## config.mk

```make
export PLATFORM = ihp-sg13g2
export DESIGN_NAME = pll_lock_reset_seq
export DESIGN_NICKNAME = d
export VERILOG_FILES = /design/src/rtl/pll_lock_reset_seq.sv
export SDC_FILE = /design/constraint.sdc
export NUM_CORES = 1
export LEC_CHECK = 0
export BUFFER_PORTS_ARGS = -buffer_cell sg13g2_buf_2
export CORE_MARGIN = 22
export CORE_UTILIZATION = 59
export DETAILED_ROUTE_END_ITERATION = 8
export PLACE_DENSITY = 0.81
export SLEW_MARGIN = 5
export SYNTH_ARGS = -nofsm -noshare
export SYNTH_HDL_FRONTEND = slang
export SYNTH_SLANG_ARGS = --single-unit
```

## constraint.sdc

```tcl
create_clock -name CLK -period 1.19 [get_ports CLK]
set_input_delay 0.1785 -clock CLK [delete_from_list [all_inputs] [get_ports CLK]]
set_output_delay 0.1785 -clock CLK [all_outputs]
set_load 0.02 [all_outputs]
```

## src/rtl/pll_lock_reset_seq.sv

```systemverilog
// Power-up and lock sequencer for the CCC/PLL feeding the IOD receive path.
// Optional feature macro: LOCK_LOSS_RECOVERY_EN (lock loss in RUN re-sequences instead of failing).
module pll_lock_reset_seq #(
  parameter int PWRDN_CYCLES = 16,
  parameter int LOCK_FILTER  = 64,
  parameter int LOCK_TIMEOUT = 4096,
  parameter int RELEASE_GAP  = 8,
  parameter int MAX_RETRIES  = 3,
  parameter int CNT_W        = 16
) (
  input  logic       CLK,
  input  logic       RESET,
  input  logic       PLL_LOCK,
  output logic       PLL_POWERDOWN_N,
  output logic       IOD_RESET_N,
  output logic       FAB_RESET_N,
  output logic       TRAIN_START,
  output logic       READY,
  output logic       LOCK_FAIL,
  output logic [1:0] RETRY_CNT
);

  typedef enum logic [2:0] {
    ST_PWRDN     = 3'd0,
    ST_WAIT_LOCK = 3'd1,
    ST_FILTER    = 3'd2,
    ST_REL_IOD   = 3'd3,
    ST_REL_FAB   = 3'd4,
    ST_RUN       = 3'd5,
    ST_FAIL      = 3'd6
  } state_t;

  localparam logic [CNT_W-1:0] PWRDN_LAST   = CNT_W'(PWRDN_CYCLES - 1);
  localparam logic [CNT_W-1:0] FILTER_LAST  = CNT_W'(LOCK_FILTER - 1);
  localparam logic [CNT_W-1:0] TIMEOUT_LAST = CNT_W'(LOCK_TIMEOUT - 1);
  localparam logic [CNT_W-1:0] GAP_LAST     = CNT_W'(RELEASE_GAP - 1);
  localparam logic [1:0]       RETRY_LIMIT  = 2'(MAX_RETRIES);

  state_t           state_r, state_nxt_s;
  logic [CNT_W-1:0] cnt_r, cnt_nxt_s;
  logic [1:0]       retry_r, retry_nxt_s, retry_inc_s;
  logic             lock_meta_r, lock_s_r;
  logic             pwrdn_n_r, iod_rst_n_r, fab_rst_n_r, train_r, ready_r, fail_r;
  logic             pwrdn_n_s, iod_rst_n_s, fab_rst_n_s, train_s, ready_s, fail_s;

  // Two-flop synchronizer for the asynchronous PLL lock indication
  always_ff @(posedge CLK or posedge RESET) begin
    if (RESET) begin
      lock_meta_r <= 1'b0;
      lock_s_r    <= 1'b0;
    end else begin
      lock_meta_r <= PLL_LOCK;
      lock_s_r    <= lock_meta_r;
    end
  end

  // Next-state, shared counter and retry bookkeeping
  always_comb begin
    state_nxt_s = state_r;
    cnt_nxt_s   = cnt_r + {{(CNT_W-1){1'b0}}, 1'b1};
    retry_nxt_s = retry_r;
    retry_inc_s = retry_r + 2'd1;
    case (state_r)
      ST_PWRDN: begin
        if (cnt_r == PWRDN_LAST) begin
          state_nxt_s = ST_WAIT_LOCK;
          cnt_nxt_s   = '0;
        end else begin
          state_nxt_s = ST_PWRDN;
        end
      end
      ST_WAIT_LOCK: begin
        // Lock seen on the timeout cycle wins over the retry
        if (lock_s_r) begin
          state_nxt_s = ST_FILTER;
          cnt_nxt_s   = {{(CNT_W-1){1'b0}}, 1'b1};
        end else if (cnt_r == TIMEOUT_LAST) begin
          retry_nxt_s = retry_inc_s;
          cnt_nxt_s   = '0;
          if (retry_inc_s == RETRY_LIMIT) begin
            state_nxt_s = ST_FAIL;
          end else begin
            state_nxt_s = ST_PWRDN;
          end
        end else begin
          state_nxt_s = ST_WAIT_LOCK;
        end
      end
      ST_FILTER: begin
        if (!lock_s_r) begin
          state_nxt_s = ST_WAIT_LOCK;
          cnt_nxt_s   = '0;
        end else if (cnt_r == FILTER_LAST) begin
          state_nxt_s = ST_REL_IOD;
          cnt_nxt_s   = '0;
        end else begin
          state_nxt_s = ST_FILTER;
        end
      end
      ST_REL_IOD: begin
        if (cnt_r == GAP_LAST) begin
          state_nxt_s = ST_REL_FAB;
          cnt_nxt_s   = '0;
        end else begin
          state_nxt_s = ST_REL_IOD;
        end
      end
      ST_REL_FAB: begin
        state_nxt_s = ST_RUN;
        cnt_nxt_s   = '0;
        retry_nxt_s = 2'd0;
      end
      ST_RUN: begin
        cnt_nxt_s = '0;
        if (!lock_s_r) begin
`ifdef LOCK_LOSS_RECOVERY_EN
          state_nxt_s = ST_PWRDN;
          retry_nxt_s = 2'd0;
`else
          state_nxt_s = ST_FAIL;
`endif
        end else begin
          state_nxt_s = ST_RUN;
        end
      end
      ST_FAIL: begin
        state_nxt_s = ST_FAIL;
        cnt_nxt_s   = '0;
      end
      default: begin
        state_nxt_s = ST_PWRDN;
        cnt_nxt_s   = '0;
      end
    endcase
  end

  // Output decode from the next state so the registered outputs track the state register
  always_comb begin
    pwrdn_n_s   = 1'b0;
    iod_rst_n_s = 1'b0;
    fab_rst_n_s = 1'b0;
    train_s     = 1'b0;
    ready_s     = 1'b0;
    fail_s      = 1'b0;
    case (state_nxt_s)
      ST_PWRDN:     pwrdn_n_s = 1'b0;
      ST_WAIT_LOCK: pwrdn_n_s = 1'b1;
      ST_FILTER:    pwrdn_n_s = 1'b1;
      ST_REL_IOD: begin
        pwrdn_n_s   = 1'b1;
        iod_rst_n_s = 1'b1;
      end
      ST_REL_FAB: begin
        pwrdn_n_s   = 1'b1;
        iod_rst_n_s = 1'b1;
        fab_rst_n_s = 1'b1;
        train_s     = 1'b1;
      end
      ST_RUN: begin
        pwrdn_n_s   = 1'b1;
        iod_rst_n_s = 1'b1;
        fab_rst_n_s = 1'b1;
        ready_s     = 1'b1;
      end
      ST_FAIL:      fail_s = 1'b1;
      default:      pwrdn_n_s = 1'b0;
    endcase
  end

  // State, counter and registered outputs
  always_ff @(posedge CLK or posedge RESET) begin
    if (RESET) begin
      state_r     <= ST_PWRDN;
      cnt_r       <= '0;
      retry_r     <= 2'd0;
      pwrdn_n_r   <= 1'b0;
      iod_rst_n_r <= 1'b0;
      fab_rst_n_r <= 1'b0;
      train_r     <= 1'b0;
      ready_r     <= 1'b0;
      fail_r      <= 1'b0;
    end else begin
      state_r     <= state_nxt_s;
      cnt_r       <= cnt_nxt_s;
      retry_r     <= retry_nxt_s;
      pwrdn_n_r   <= pwrdn_n_s;
      iod_rst_n_r <= iod_rst_n_s;
      fab_rst_n_r <= fab_rst_n_s;
      train_r     <= train_s;
      ready_r     <= ready_s;
      fail_r      <= fail_s;
    end
  end

  assign PLL_POWERDOWN_N = pwrdn_n_r;
  assign IOD_RESET_N     = iod_rst_n_r;
  assign FAB_RESET_N     = fab_rst_n_r;
  assign TRAIN_START     = train_r;
  assign READY           = ready_r;
  assign LOCK_FAIL       = fail_r;
  assign RETRY_CNT       = retry_r;

endmodule

```

# == After elaboration in Yosys (flattened, before gate mapping) ==
# Cells that the tools add are included.
# totals
register_bits,29
latch_bits,0
ramBits,0
rom_bits,0
inputBits,3
out_inout_bits,8
word_cells,63
memories,0
# classes
n_addsub,2
n_mul,0
n_div,0
magnitude_cmp,0
n_eq_ne,19
shifts,0
n_mux,25
bitwise_logic,0
reduce_logical,6
# ops
op,n
16-bit 2-to-1 mux,6
16-bit one-hot mux with 4 select lines,1
3-bit one-hot mux with 7 select lines,1
3-bit == test (second input constant),6
16-bit by 1-bit adder with 16-bit output (second input constant),1
16-bit by 12-bit == test with 1-bit output (second input constant),1
16-bit by 3-bit == test with 1-bit output (second input constant),1
16-bit by 4-bit == test with 1-bit output (second input constant),1
16-bit by 6-bit == test with 1-bit output (second input constant),1
3-bit by 2-bit == test with 1-bit output (second input constant),4
3-bit 2-to-1 mux,4
1-bit 2-to-1 mux,8
2-bit 2-to-1 mux,4
3-bit by 1-bit == test with 1-bit output (second input constant),2
5-bit OR reduction,1
2-bit != test (second input constant),2
2-bit one-hot mux with 2 select lines,1
3-bit zero test,1
3-bit AND reduction,1
3-bit OR reduction,1
2-bit by 1-bit adder with 2-bit output (second input constant),1
2-bit == test (second input constant),1
2-bit nonzero test,1
2-bit OR reduction,1

# == Longest topological paths before layout ==
# Gate-level depths: netlist of the first run.
# logic_depth
ltp_word,9
mapped_depth,6
depth_no_buf,5

# == Worst setup path after synthesis of the first run ==
# OpenSTA, ideal clock, no wires.
# synth_timing
kind,register to register
start,register cnt_r[0]
end,"register retry_r[1], in the netlist RETRY_CNT[1]"
setup_ps,124
t_arrival_ps,919
required_time_ps,1066
setup_slack_ps,148
path_stages_with_launch,7
path_buffers,1
synth_period_minus_slack_ps,1042
path_cell_list,dfrbpq_1 -> nand4_1 -> buf_4 -> nor3_2 -> nand4_1 -> xor2_1 -> a21oi_1
# synth_between
elab_chain_cells,3
# synth_rtl
element,line,source
start: declaration,40,"logic [CNT_W-1:0] cnt_r, cnt_nxt_s;"
start signal: assignment,184,cnt_r <= cnt_nxt_s;
16-bit by 12-bit == test with 1-bit output,77,end else if (cnt_r == TIMEOUT_LAST) begin
2-bit != test (no source line),--,
3-bit AND reduction (no source line),--,
end signal: assignment,185,retry_r <= retry_nxt_s;
end: declaration,41,"logic [1:0] retry_r, retry_nxt_s, retry_inc_s;"
# No other way between the ends.
# A chain may end at the register's enable or synchronous reset.

# == Final worst setup path of the first run ==
# layout_timing
start,register cnt_r[0]
end,"register pwrdn_n_r, in the netlist PLL_POWERDOWN_N"
# layout_between
elab_chain_cells,7
word_cells_on_any_way,18
classes_between,eq/ne: 9; mux: 8; reduce/logical: 1
# layout_rtl
element,line,source
16-bit by 6-bit == test with 1-bit output or 16-bit by 12-bit == test with 1-bit output (tied branches),"93, 77",
1-bit 2-to-1 mux or 3-bit 2-to-1 mux (tied branches),"93, 77",
2-bit 2-to-1 mux or 3-bit 2-to-1 mux (tied branches),"90, 74",
3-bit one-hot mux with 7 select lines *,63,case (state_r)
3-bit == test (tied with other cells),145,case (state_nxt_s)
5-bit OR reduction (no source line) *,--,
1-bit 2-to-1 mux *,145,
net pwrdn_n_s,44,"logic pwrdn_n_s, iod_rst_n_s, fab_rst_n_s, train_s, ready_s, fail_s;"
end signal: assignment,186,pwrdn_n_r <= pwrdn_n_s;
end: declaration,43,"logic pwrdn_n_r, iod_rst_n_r, fab_rst_n_r, train_r, ready_r, fail_r;"
# The timed path passes the listed nets; every way through them passes the cells marked *.

==> impl_metrics.tcl, run 1 <==
set metrics [dict create \
    status "complete, no violations" \
    synth_nets 163 \
    first_global_vias 1216 \
    final_hold_viol_count 0 \
    avgViaCountPerCell 6.20 \
    max_slew.worst_pin.slew_ns 0.217 \
    irDropWorstVdd_mv 8.02 \
    track_usage_pct 4.95 \
    grt_pass1_wl_um 6650 \
    initial_antenna_violation_count 0 \
    yosys_register_bits 29 \
    cellLeakagePower_uw 0.0918 \
    fin_skew_ns 0.00575 \
    grt_max_degree 9 \
    synth_cell_types 30 \
    core_area_um2 4320 \
    crit_fanout 4 \
    fmax_mhz 883 \
    wl_metal2_um 2350 \
    synth_comb_area_leader "simple AND/OR/NAND/NOR gates" \
    number_of_tap_cells_added_at_floorplan 0 \
    placedCellCount 185 \
    crit_path_top_delay_cell "sg13g2_dfrbpq_2" \
    slew_headroom_pct 91.3 \
    postLayoutCellArea_um2 3100 \
    smallest_hold_slack_ns 0.213 \
    area_growth_syn_to_layout_pct 15.7 \
    floorplan.initialDensity_pct 62.1 \
    io_buffers 10 \
    fanout_violations 0 \
    finalCoreUtilization_pct 71.8 \
    final.min_clock_period_ns 1.13 \
    overflow 0 \
    p_per_area_nw_per_um2 872 \
    syn-mean-instance-area_um2 16.8 \
    crit_type "reg2reg" \
    antenna_left 0 \
    placement_rows 17 \
    cp_data_arrival_time_ns 1.24 \
    post_route_cells_drive_above_1_share_pct 19.5 \
    dieWidth_um 111 \
    power.total_uw 2700 \
    drv_cap 0 \
    finalNetCount 207 \
    final_min_period_over_clock_period_pct 95.1 \
    start_kind "flip-flop" \
    routed-wl-metal3_um 1680 \
    critical-path-top-cell-by-count "sg13g2_buf_1" \
    synth.mux.area_fraction_pct 0 \
    postSynthCellCount 160 \
    pin_count 11 \
    cts_tree "built" \
    hold_class "reg2reg" \
    drt-pass1-iter-count 4 \
    number_of_standard_cells_in_the_final_layout_excluding_fillers 205 \
    worstSkewPairLatency_ns 0.23 \
    synth_xor_xnor_area_share_pct 7.58 \
    drc 0 \
    number_of_setup_violations_in_the_final_report 0 \
    yosysSeqAreaShare_pct 53.0 \
    dp.final_hpwl_um 3160 \
    fp.dieArea_um2 12400 \
    crit_chain "buf_1 > nand3_1 > buf_1 > nor3_2 > and3_1 > a221oi_1 > o21ai_1" \
    layout.filler_cells 206 \
    worst_setup_path_end_kind "flip-flop" \
    ctsHtreeMaxLevel 3 \
    final-max-slew-violation-count 0 \
    route.final.wire_length_um 4310 \
    drt_first_iter_violations 60 \
    dpl_cell_area_um2 2890 \
    clockBufferDepth 2 \
    metal4_length_um 260 \
    clk_pin_slew_worst_paths_ns 0.05 \
    fp.dieH_um 111 \
    synth-simple-area-share_pct 28.6 \
    cts-buffers-inserted 9 \
    synth.yosys.warnings 1 \
    gp_congestion 0.467 \
    drt-wirelength-per-cell_um 21.0 \
    clk_root_buffer_cell "sg13g2_buf_2" \
    synthesized_area_fraction_occupied_by_ao_oa_aoi_and_oai_cells_pct 7.71 \
    critical-path-max-stage-delay_ns 0.21 \
    via_count 1271 \
    synth_area_um2 2680 \
    antennaDiodeCount 0 \
    cts_sinks 29 \
    worstPathRequired_ns 1.30 \
]
-- cell usage after synthesis --
cell,instances,share of area [%]
sg13g2_a21o_1,2,0.95
sg13g2_a21oi_1,7,2.4
sg13g2_a21oi_2,1,0.54
sg13g2_a221oi_1,2,1.1
sg13g2_a22oi_1,1,0.40
sg13g2_and2_1,3,1.0
sg13g2_and3_1,2,0.95
sg13g2_buf_1,4,1.1
sg13g2_buf_2,1,0.34
sg13g2_buf_4,1,0.54
sg13g2_dfrbpq_1,29,53
sg13g2_inv_1,6,1.2
sg13g2_nand2_1,16,4.3
sg13g2_nand2b_1,6,2.0
sg13g2_nand3_1,10,3.4
sg13g2_nand3b_1,2,0.95
sg13g2_nand4_1,7,2.8
sg13g2_nor2_1,21,5.7
sg13g2_nor2_2,1,0.41
sg13g2_nor2b_1,5,1.7
sg13g2_nor2b_2,1,0.47
sg13g2_nor3_1,5,1.7
sg13g2_nor3_2,1,0.61
sg13g2_nor4_1,2,0.81
sg13g2_nor4_2,1,0.81
sg13g2_o21ai_1,7,2.4
sg13g2_or2_1,1,0.34
sg13g2_or4_1,1,0.54
sg13g2_xnor2_1,2,1.1
sg13g2_xor2_1,12,6.5
-- flip-flops by register name, indices dropped and copies added, names as in the netlist --
name / cells
cnt_r: 16
state_r: 3
RETRY_CNT: 2
FAB_RESET_N: 1
IOD_RESET_N: 1
LOCK_FAIL: 1
PLL_POWERDOWN_N: 1
READY: 1
TRAIN_START: 1
lock_meta_r: 1
lock_s_r: 1
-- cell usage in the layout (no fill, tap or decap), types with 3 or more instances in the layout --
cell type,instances
sg13g2_a21oi_1,7
sg13g2_nand4_1,7
sg13g2_dfrbpq_1,25
sg13g2_and2_1,3
sg13g2_nor2b_1,5
sg13g2_nor2_1,21
sg13g2_nand3_1,10
sg13g2_nand2b_1,6
sg13g2_nand2_1,16
sg13g2_buf_1,20
sg13g2_buf_2,26
sg13g2_xor2_1,12
sg13g2_nor4_2,3
sg13g2_nor3_1,4
sg13g2_o21ai_1,7
sg13g2_dfrbpq_2,4
sg13g2_inv_1,9
-- cell type report --
cell class	instances	area, µm²	area share (%)
multi-input cells	119	1200	38.8
inverters	6	32.7	1.05
clock inverters	3	16.3	0.526
flip-flops and latches	29	1430	46.0
clock buffers	9	81.6	2.63
repair buffers	39	339	10.9
-- worst max-delay path: cells and delay by family, from the launching register on --
family          cells  cell delay (ns)
flops               1             0.21
buf+inv             2             0.22
simple gates        3             0.41
compound gates      2             0.18
-- final timing paths --
check                             from              end  slack, ns  cells after the start
max                           cnt_r[0]  PLL_POWERDOWN_N       0.06                      7
min                        lock_meta_r         lock_s_r       0.21                      0
max reg2reg                   cnt_r[0]  PLL_POWERDOWN_N       0.06                      7
min reg2reg                lock_meta_r         lock_s_r       0.21                      0
max in group asynchronous        RESET         cnt_r[2]       0.63                      3
min in group asynchronous        RESET         cnt_r[9]       0.27                      2
-- per-layer routing --
metal	up-vias	track usage [%]	part of all wire, %
Metal3	50	6.97	39
Metal5	-	0	0.44
Metal1	655	-	-
Metal4	2	0.430	6.0
Metal2	564	13.3	55
-- power by group --
part | internal, µW | switching [µW]
sequential | 1570 | 86.9
clock | 155 | 209
combinational | 293 | 395
-- through the flow --
step	setup slack, ns	TNS [ns]
after global placement	0.0285	0
after global routing	-0.0507	-0.102
final	0.0581	0
after floorplan	0.148	0
after CTS	0.00536	0
after detailed placement	0.00377	0
-- logic make-up (layout without fill, tap and decap cells) --
kind of cell	Yosys count	after routing
AND/OR/NAND/NOR	85	85
flip-flops	29	29
AO/OA/AOI/OAI	20	20
XOR/XNOR	14	14
buffers and inverters	12	57
-- timing repair --
item | CTS | global route
setup endpoints to repair | 0 | 13
setup buffers | 0 | 7
hold buffers | 0 | 1
resized for setup | 0 | 11
hold endpoints to repair | 0 | 1
No activity file was read; power rests on OpenSTA's default activity.
==> run 2: changes to the inputs <==
--- a/config.mk
+++ b/config.mk
@@ -5,10 +5,11 @@
 export SDC_FILE = /design/constraint.sdc
 export NUM_CORES = 1
 export LEC_CHECK = 0
-export BUFFER_PORTS_ARGS = -buffer_cell sg13g2_buf_2
+export BUFFER_PORTS_ARGS = -buffer_cell sg13g2_buf_1
 export CORE_MARGIN = 22
 export CORE_UTILIZATION = 59
 export DETAILED_ROUTE_END_ITERATION = 8
+export MAX_ROUTING_LAYER = Metal4
 export PLACE_DENSITY = 0.81
 export SLEW_MARGIN = 5
 export SYNTH_ARGS = -nofsm -noshare
==> impl_metrics.tcl, run 2 (synthesized netlist as in run 1, its figures left out) <==
set metrics [dict create \
    postLayoutCellArea_um2 3040 \
    status "complete, no violations" \
    clk_root_buffer_cell "sg13g2_buf_2" \
    placement_rows 17 \
    initial_antenna_violation_count 0 \
    irDropWorstVdd_mv 5.18 \
    crit_fanout 6 \
    final_hold_viol_count 0 \
    floorplan.initialDensity_pct 62.1 \
    metal4_length_um 278 \
    dieWidth_um 111 \
    p_per_area_nw_per_um2 888 \
    cp_data_arrival_time_ns 1.26 \
    placedCellCount 182 \
    drv_cap 0 \
    clk_pin_slew_worst_paths_ns 0.05 \
    cellLeakagePower_uw 0.0984 \
    first_global_vias 1186 \
    antennaDiodeCount 0 \
    critical-path-max-stage-delay_ns 0.25 \
    largest_register "cnt_r" \
    wl_metal2_um 2340 \
    avgViaCountPerCell 6.19 \
    number_of_standard_cells_in_the_final_layout_excluding_fillers 202 \
    worstPathRequired_ns 1.31 \
    route.final.wire_length_um 4360 \
    overflow 0 \
    finalNetCount 204 \
    dp.final_hpwl_um 3270 \
    seq_power_share_pct 61.5 \
    start_kind "flip-flop" \
    drt_first_iter_violations 132 \
    core_area_um2 4320 \
    number_of_setup_violations_in_the_final_report 0 \
    clockBufferDepth 2 \
    drc 0 \
    slew_headroom_pct 91.1 \
    cts_tree "built" \
    cts-buffers-inserted 9 \
    mostFrequentLayoutCells "sg13g2_buf_1, sg13g2_nor2_1, sg13g2_dfrbpq_1, sg13g2_nand2_1, sg13g2_buf_2" \
    grt_pass1_wl_um 7030 \
    gp_congestion 0.569 \
    drt-wirelength-per-cell_um 21.6 \
    antenna_left 0 \
    pin_count 11 \
    worstSkewPairLatency_ns 0.23 \
    largest_register_ffs 16 \
    io_buffers 10 \
    worst_setup_path_end_kind "flip-flop" \
    max_slew.worst_pin.slew_ns 0.223 \
    grt_max_degree 9 \
    crit_chain "nand4_1 > buf_1 > nor2b_2 > nand2_1 > a221oi_1 > nand2b_1" \
    comb_power_share_pct 24.7 \
    power.share.switching_pct 26.1 \
    power_switching_uw 705 \
    hold_class "reg2reg" \
    area_growth_syn_to_layout_pct 13.5 \
    crit_path_top_delay_cell "sg13g2_dfrbpq_1" \
    worstPathBufferInverterCount 1 \
    final-max-slew-violation-count 0 \
    via_count 1250 \
    pwr-share-clk_pct 13.8 \
    internal_power_summed_over_all_cells_uw 2000 \
    smallest_hold_slack_ns 0.204 \
    dpl_cell_area_um2 2840 \
    fanout_violations 0 \
    fin_skew_ns 0.00762 \
    ctsHtreeMaxLevel 3 \
    final.min_clock_period_ns 1.15 \
    cpLargestDelayFamily "simple AND/OR/NAND/NOR gates" \
    fp.dieArea_um2 12400 \
    post_route_cells_drive_above_1_share_pct 14.9 \
    crit_type "reg2reg" \
    final_min_period_over_clock_period_pct 96.5 \
    layout.cells.most_common "sg13g2_buf_1" \
    number_of_tap_cells_added_at_floorplan 0 \
    track_usage_pct 7.21 \
    fmax_mhz 871 \
    routed-wl-metal3_um 1740 \
    cts_sinks 29 \
    fp.dieH_um 111 \
    drt-pass1-iter-count 4 \
]
[run 2: cell count changes in the layout (fill, tap and decap cells not counted), sizes merged]
cell  previous run  this run
buf             47        44
[run 2: cell type report]
type	instances	area, µm²
Multi-Input combinational cell	119	1200
Clock buffer	9	81.6
Timing Repair Buffer	36	278
Fill cell	188	1280
Clock inverter	3	16.3
Inverter	6	32.7
Sequential cell	29	1440
[run 2: final timing paths]
check | startpoint | endpoint | slack, ns | cells after the start
setup / recovery | cnt_r[8] | state_r[0] | 0.04 | 6
hold / removal | lock_meta_r | lock_s_r | 0.20 | 0
setup reg to reg | cnt_r[8] | state_r[0] | 0.04 | 6
hold reg to reg | lock_meta_r | lock_s_r | 0.20 | 0
max in group asynchronous | RESET | cnt_r[1] | 0.62 | 3
min in group asynchronous | RESET | cnt_r[14] | 0.29 | 2
[run 2: layer usage]
layer | vias to the layer above | part of all wire (%) | track usage [%]
Metal5 | - | 0 | -
Metal4 | 0 | 6.4 | 0.352
Metal3 | 51 | 40 | 7.03
Metal2 | 548 | 54 | 14.3
Metal1 | 651 | - | -
[run 2: power by group through the flow]
stage / clock (µW) / combinational (µW) / sequential [µW]
after global placement: 0 / 619 / 1670
after floorplan: 0 / 443 / 1670
after global routing: 421 / 743 / 1680
final: 372 / 668 / 1660
after detailed placement: 0 / 635 / 1670
after CTS: 384 / 641 / 1650
[run 2: what timing repair did]
item,CTS,global route
setup endpoints to repair,0,16
resized for setup,0,13
endpoints found under the hold margin,0,1
hold buffers,0,1
setup buffers,0,7
[run 2: worst register-to-register path: stages (launching register included)]
cell	delay (ns)
sg13g2_dfrbpq_1	0.25
sg13g2_nand4_1	0.20
sg13g2_buf_1	0.12
sg13g2_nor2b_2	0.08
sg13g2_nand2_1	0.07
sg13g2_a221oi_1	0.23
sg13g2_nand2b_1	0.09
[run 2: metrics by stage]
| stage | setup slack, ns | power (µW) | TNS, ns | utilization [%] |
|---|---|---|---|---|
| after floorplan | 0.148 | 2110 | 0 | - |
| after global placement | 0.0650 | 2290 | 0 | 65.7 |
| after detailed placement | 0.0293 | 2310 | 0 | 65.7 |
| after CTS | 0.0188 | 2670 | 0 | 68.0 |
| after global routing | -0.0228 | 2840 | -0.0254 | 70.5 |
| final | 0.0422 | 2700 | 0 | 70.5 |
==> run 3: changes to the inputs <==
--- a/config.mk
+++ b/config.mk
@@ -8,6 +8,7 @@
 export BUFFER_PORTS_ARGS = -buffer_cell sg13g2_buf_1
 export CORE_MARGIN = 22
 export CORE_UTILIZATION = 59
+export CTS_BUF_LIST = sg13g2_buf_16
 export DETAILED_ROUTE_END_ITERATION = 8
 export MAX_ROUTING_LAYER = Metal4
 export PLACE_DENSITY = 0.81
==> impl_metrics.tcl, run 3 (synthesized netlist as in run 1, its figures left out) <==
set metrics [dict create \
    start_kind "flip-flop" \
    core_area_um2 4320 \
    ctsHtreeMaxLevel 3 \
    irDropWorstVdd_mv 8.68 \
    smallest_hold_slack_ns 0.108 \
    gp_congestion 0.569 \
    io_buffers 10 \
    finalCoreUtilization_pct 77.5 \
    floorplan.initialDensity_pct 62.1 \
    worstSkewPairLatency_ns 0.16 \
    max_slew.worst_pin.slew_ns 0.212 \
    status "complete, no violations" \
    drt-pass1-iter-count 4 \
    largest_register "cnt_r" \
    cts.hold.buffers_added 0 \
    drc 0 \
    grt_pass1_wl_um 7260 \
    slew_headroom_pct 91.5 \
    cp_data_arrival_time_ns 1.18 \
    comb_power_share_pct 17.3 \
    placement_rows 17 \
    grt_max_degree 9 \
    power_switching_uw 853 \
    post_route_cells_drive_above_1_share_pct 13.4 \
    worstPathRequired_ns 1.22 \
    overflow 0 \
    number_of_setup_violations_in_the_final_report 0 \
    crit_fanout 5 \
    clockBufferDepth 2 \
    cts-buffers-inserted 9 \
    final_hold_viol_count 0 \
    clk_root_buffer_cell "sg13g2_buf_16" \
    first_global_vias 1184 \
    layout.cells.most_common "sg13g2_buf_1" \
    crit_type "reg2reg" \
    final-max-slew-violation-count 0 \
    avgViaCountPerCell 6.38 \
    mostFrequentLayoutCells "sg13g2_buf_1, sg13g2_dfrbpq_1, sg13g2_nor2_1, sg13g2_nand2_1, sg13g2_xor2_1" \
    finalNetCount 203 \
    antenna_left 0 \
    seq_power_share_pct 44.2 \
    cts_tree "built" \
    clk_pin_slew_worst_paths_ns 0.02 \
    fin_skew_ns 0.00294 \
    p_per_area_nw_per_um2 1130 \
    via_count 1282 \
    dp.final_hpwl_um 3270 \
    power.share.switching_pct 22.5 \
    final_min_period_over_clock_period_pct 96.7 \
    pin_count 11 \
    pwr-share-clk_pct 38.5 \
    cts_sinks 29 \
    fmax_mhz 869 \
    final.min_clock_period_ns 1.15 \
    worst_setup_path_end_kind "flip-flop" \
    hold_class "in2reg" \
    cellLeakagePower_uw 0.0908 \
    drt_first_iter_violations 146 \
    number_of_tap_cells_added_at_floorplan 0 \
    fp.dieH_um 111 \
    internal_power_summed_over_all_cells_uw 2940 \
    area_growth_syn_to_layout_pct 24.8 \
    postLayoutCellArea_um2 3350 \
    track_usage_pct 7.43 \
    fanout_violations 0 \
    antennaDiodeCount 0 \
    route.final.wire_length_um 4540 \
    dieWidth_um 111 \
    largest_register_ffs 16 \
    initial_antenna_violation_count 0 \
    drv_cap 0 \
    dpl_cell_area_um2 2840 \
    drt-wirelength-per-cell_um 22.6 \
    fp.dieArea_um2 12400 \
]
-- run 3: changes by cell type in the layout (fill, tap and decap cells not counted), sizes merged --
| cell | previous run | this run |
|---|---|---|
| dlygate4sd3 | 1 | 0 |
-- run 3: what timing repair did --
item,4_1_cts,5_1_grt
setup endpoints to repair,0,15
setup buffers,0,7
resized for setup,0,10
endpoints found under the hold margin,0,0
-- run 3: worst paths after layout --
check / startpoint / to / slack [ns] / depth (start not counted)
setup / recovery: cnt_r[13] / cnt_r[4] / 0.04 / 5
hold / removal: PLL_LOCK / lock_meta_r / 0.11 / 1
setup reg to reg: cnt_r[13] / cnt_r[4] / 0.04 / 5
hold reg to reg: lock_meta_r / lock_s_r / 0.19 / 0
max in group asynchronous: RESET / cnt_r[1] / 0.54 / 3
min in group asynchronous: RESET / cnt_r[13] / 0.37 / 2
-- run 3: cell type report --
cell class,count,area (µm²)
sequential,29,1430
inverter,6,32.7
fill,158,971
clock buffer,9,408
clock inverter,3,16.3
timing repair buffer,35,261
multi-input combinational,119,1200
-- run 3: power groups by stage --
stage	Sequential (µW)	Clock [µW]	Combinational [µW]
2_1_floorplan	1670	0	443
3_3_place_gp	1670	0	619
3_5_place_dp	1670	0	635
4_1_cts	1660	1480	650
5_1_grt	1700	1520	723
6_report	1680	1460	657
-- run 3: critical path, cell delays in order (launching register included) --
cell             delay [ns]
sg13g2_dfrbpq_1        0.21
sg13g2_nor4_2          0.22
sg13g2_and3_2          0.24
sg13g2_nand3_1         0.10
sg13g2_a221oi_1        0.17
sg13g2_nor3_1          0.08
-- run 3: per-stage QoR --
step	total power, µW	worst slack, ns	cells	setup TNS (ns)
after floorplan	2110	0.148	160	0
after global placement	2290	0.0650	182	0
after detailed placement	2310	0.0293	182	0
after CTS	3790	0.0146	194	0
after global routing	3940	-0.00688	201	-0.00688
final	3800	0.0390	201	0
-- run 3: routing by layer --
metal   track usage, %  wire, µm
Metal3            6.68      1710
Metal5               -         0
Metal4           0.391       359
Metal2            15.5      2470
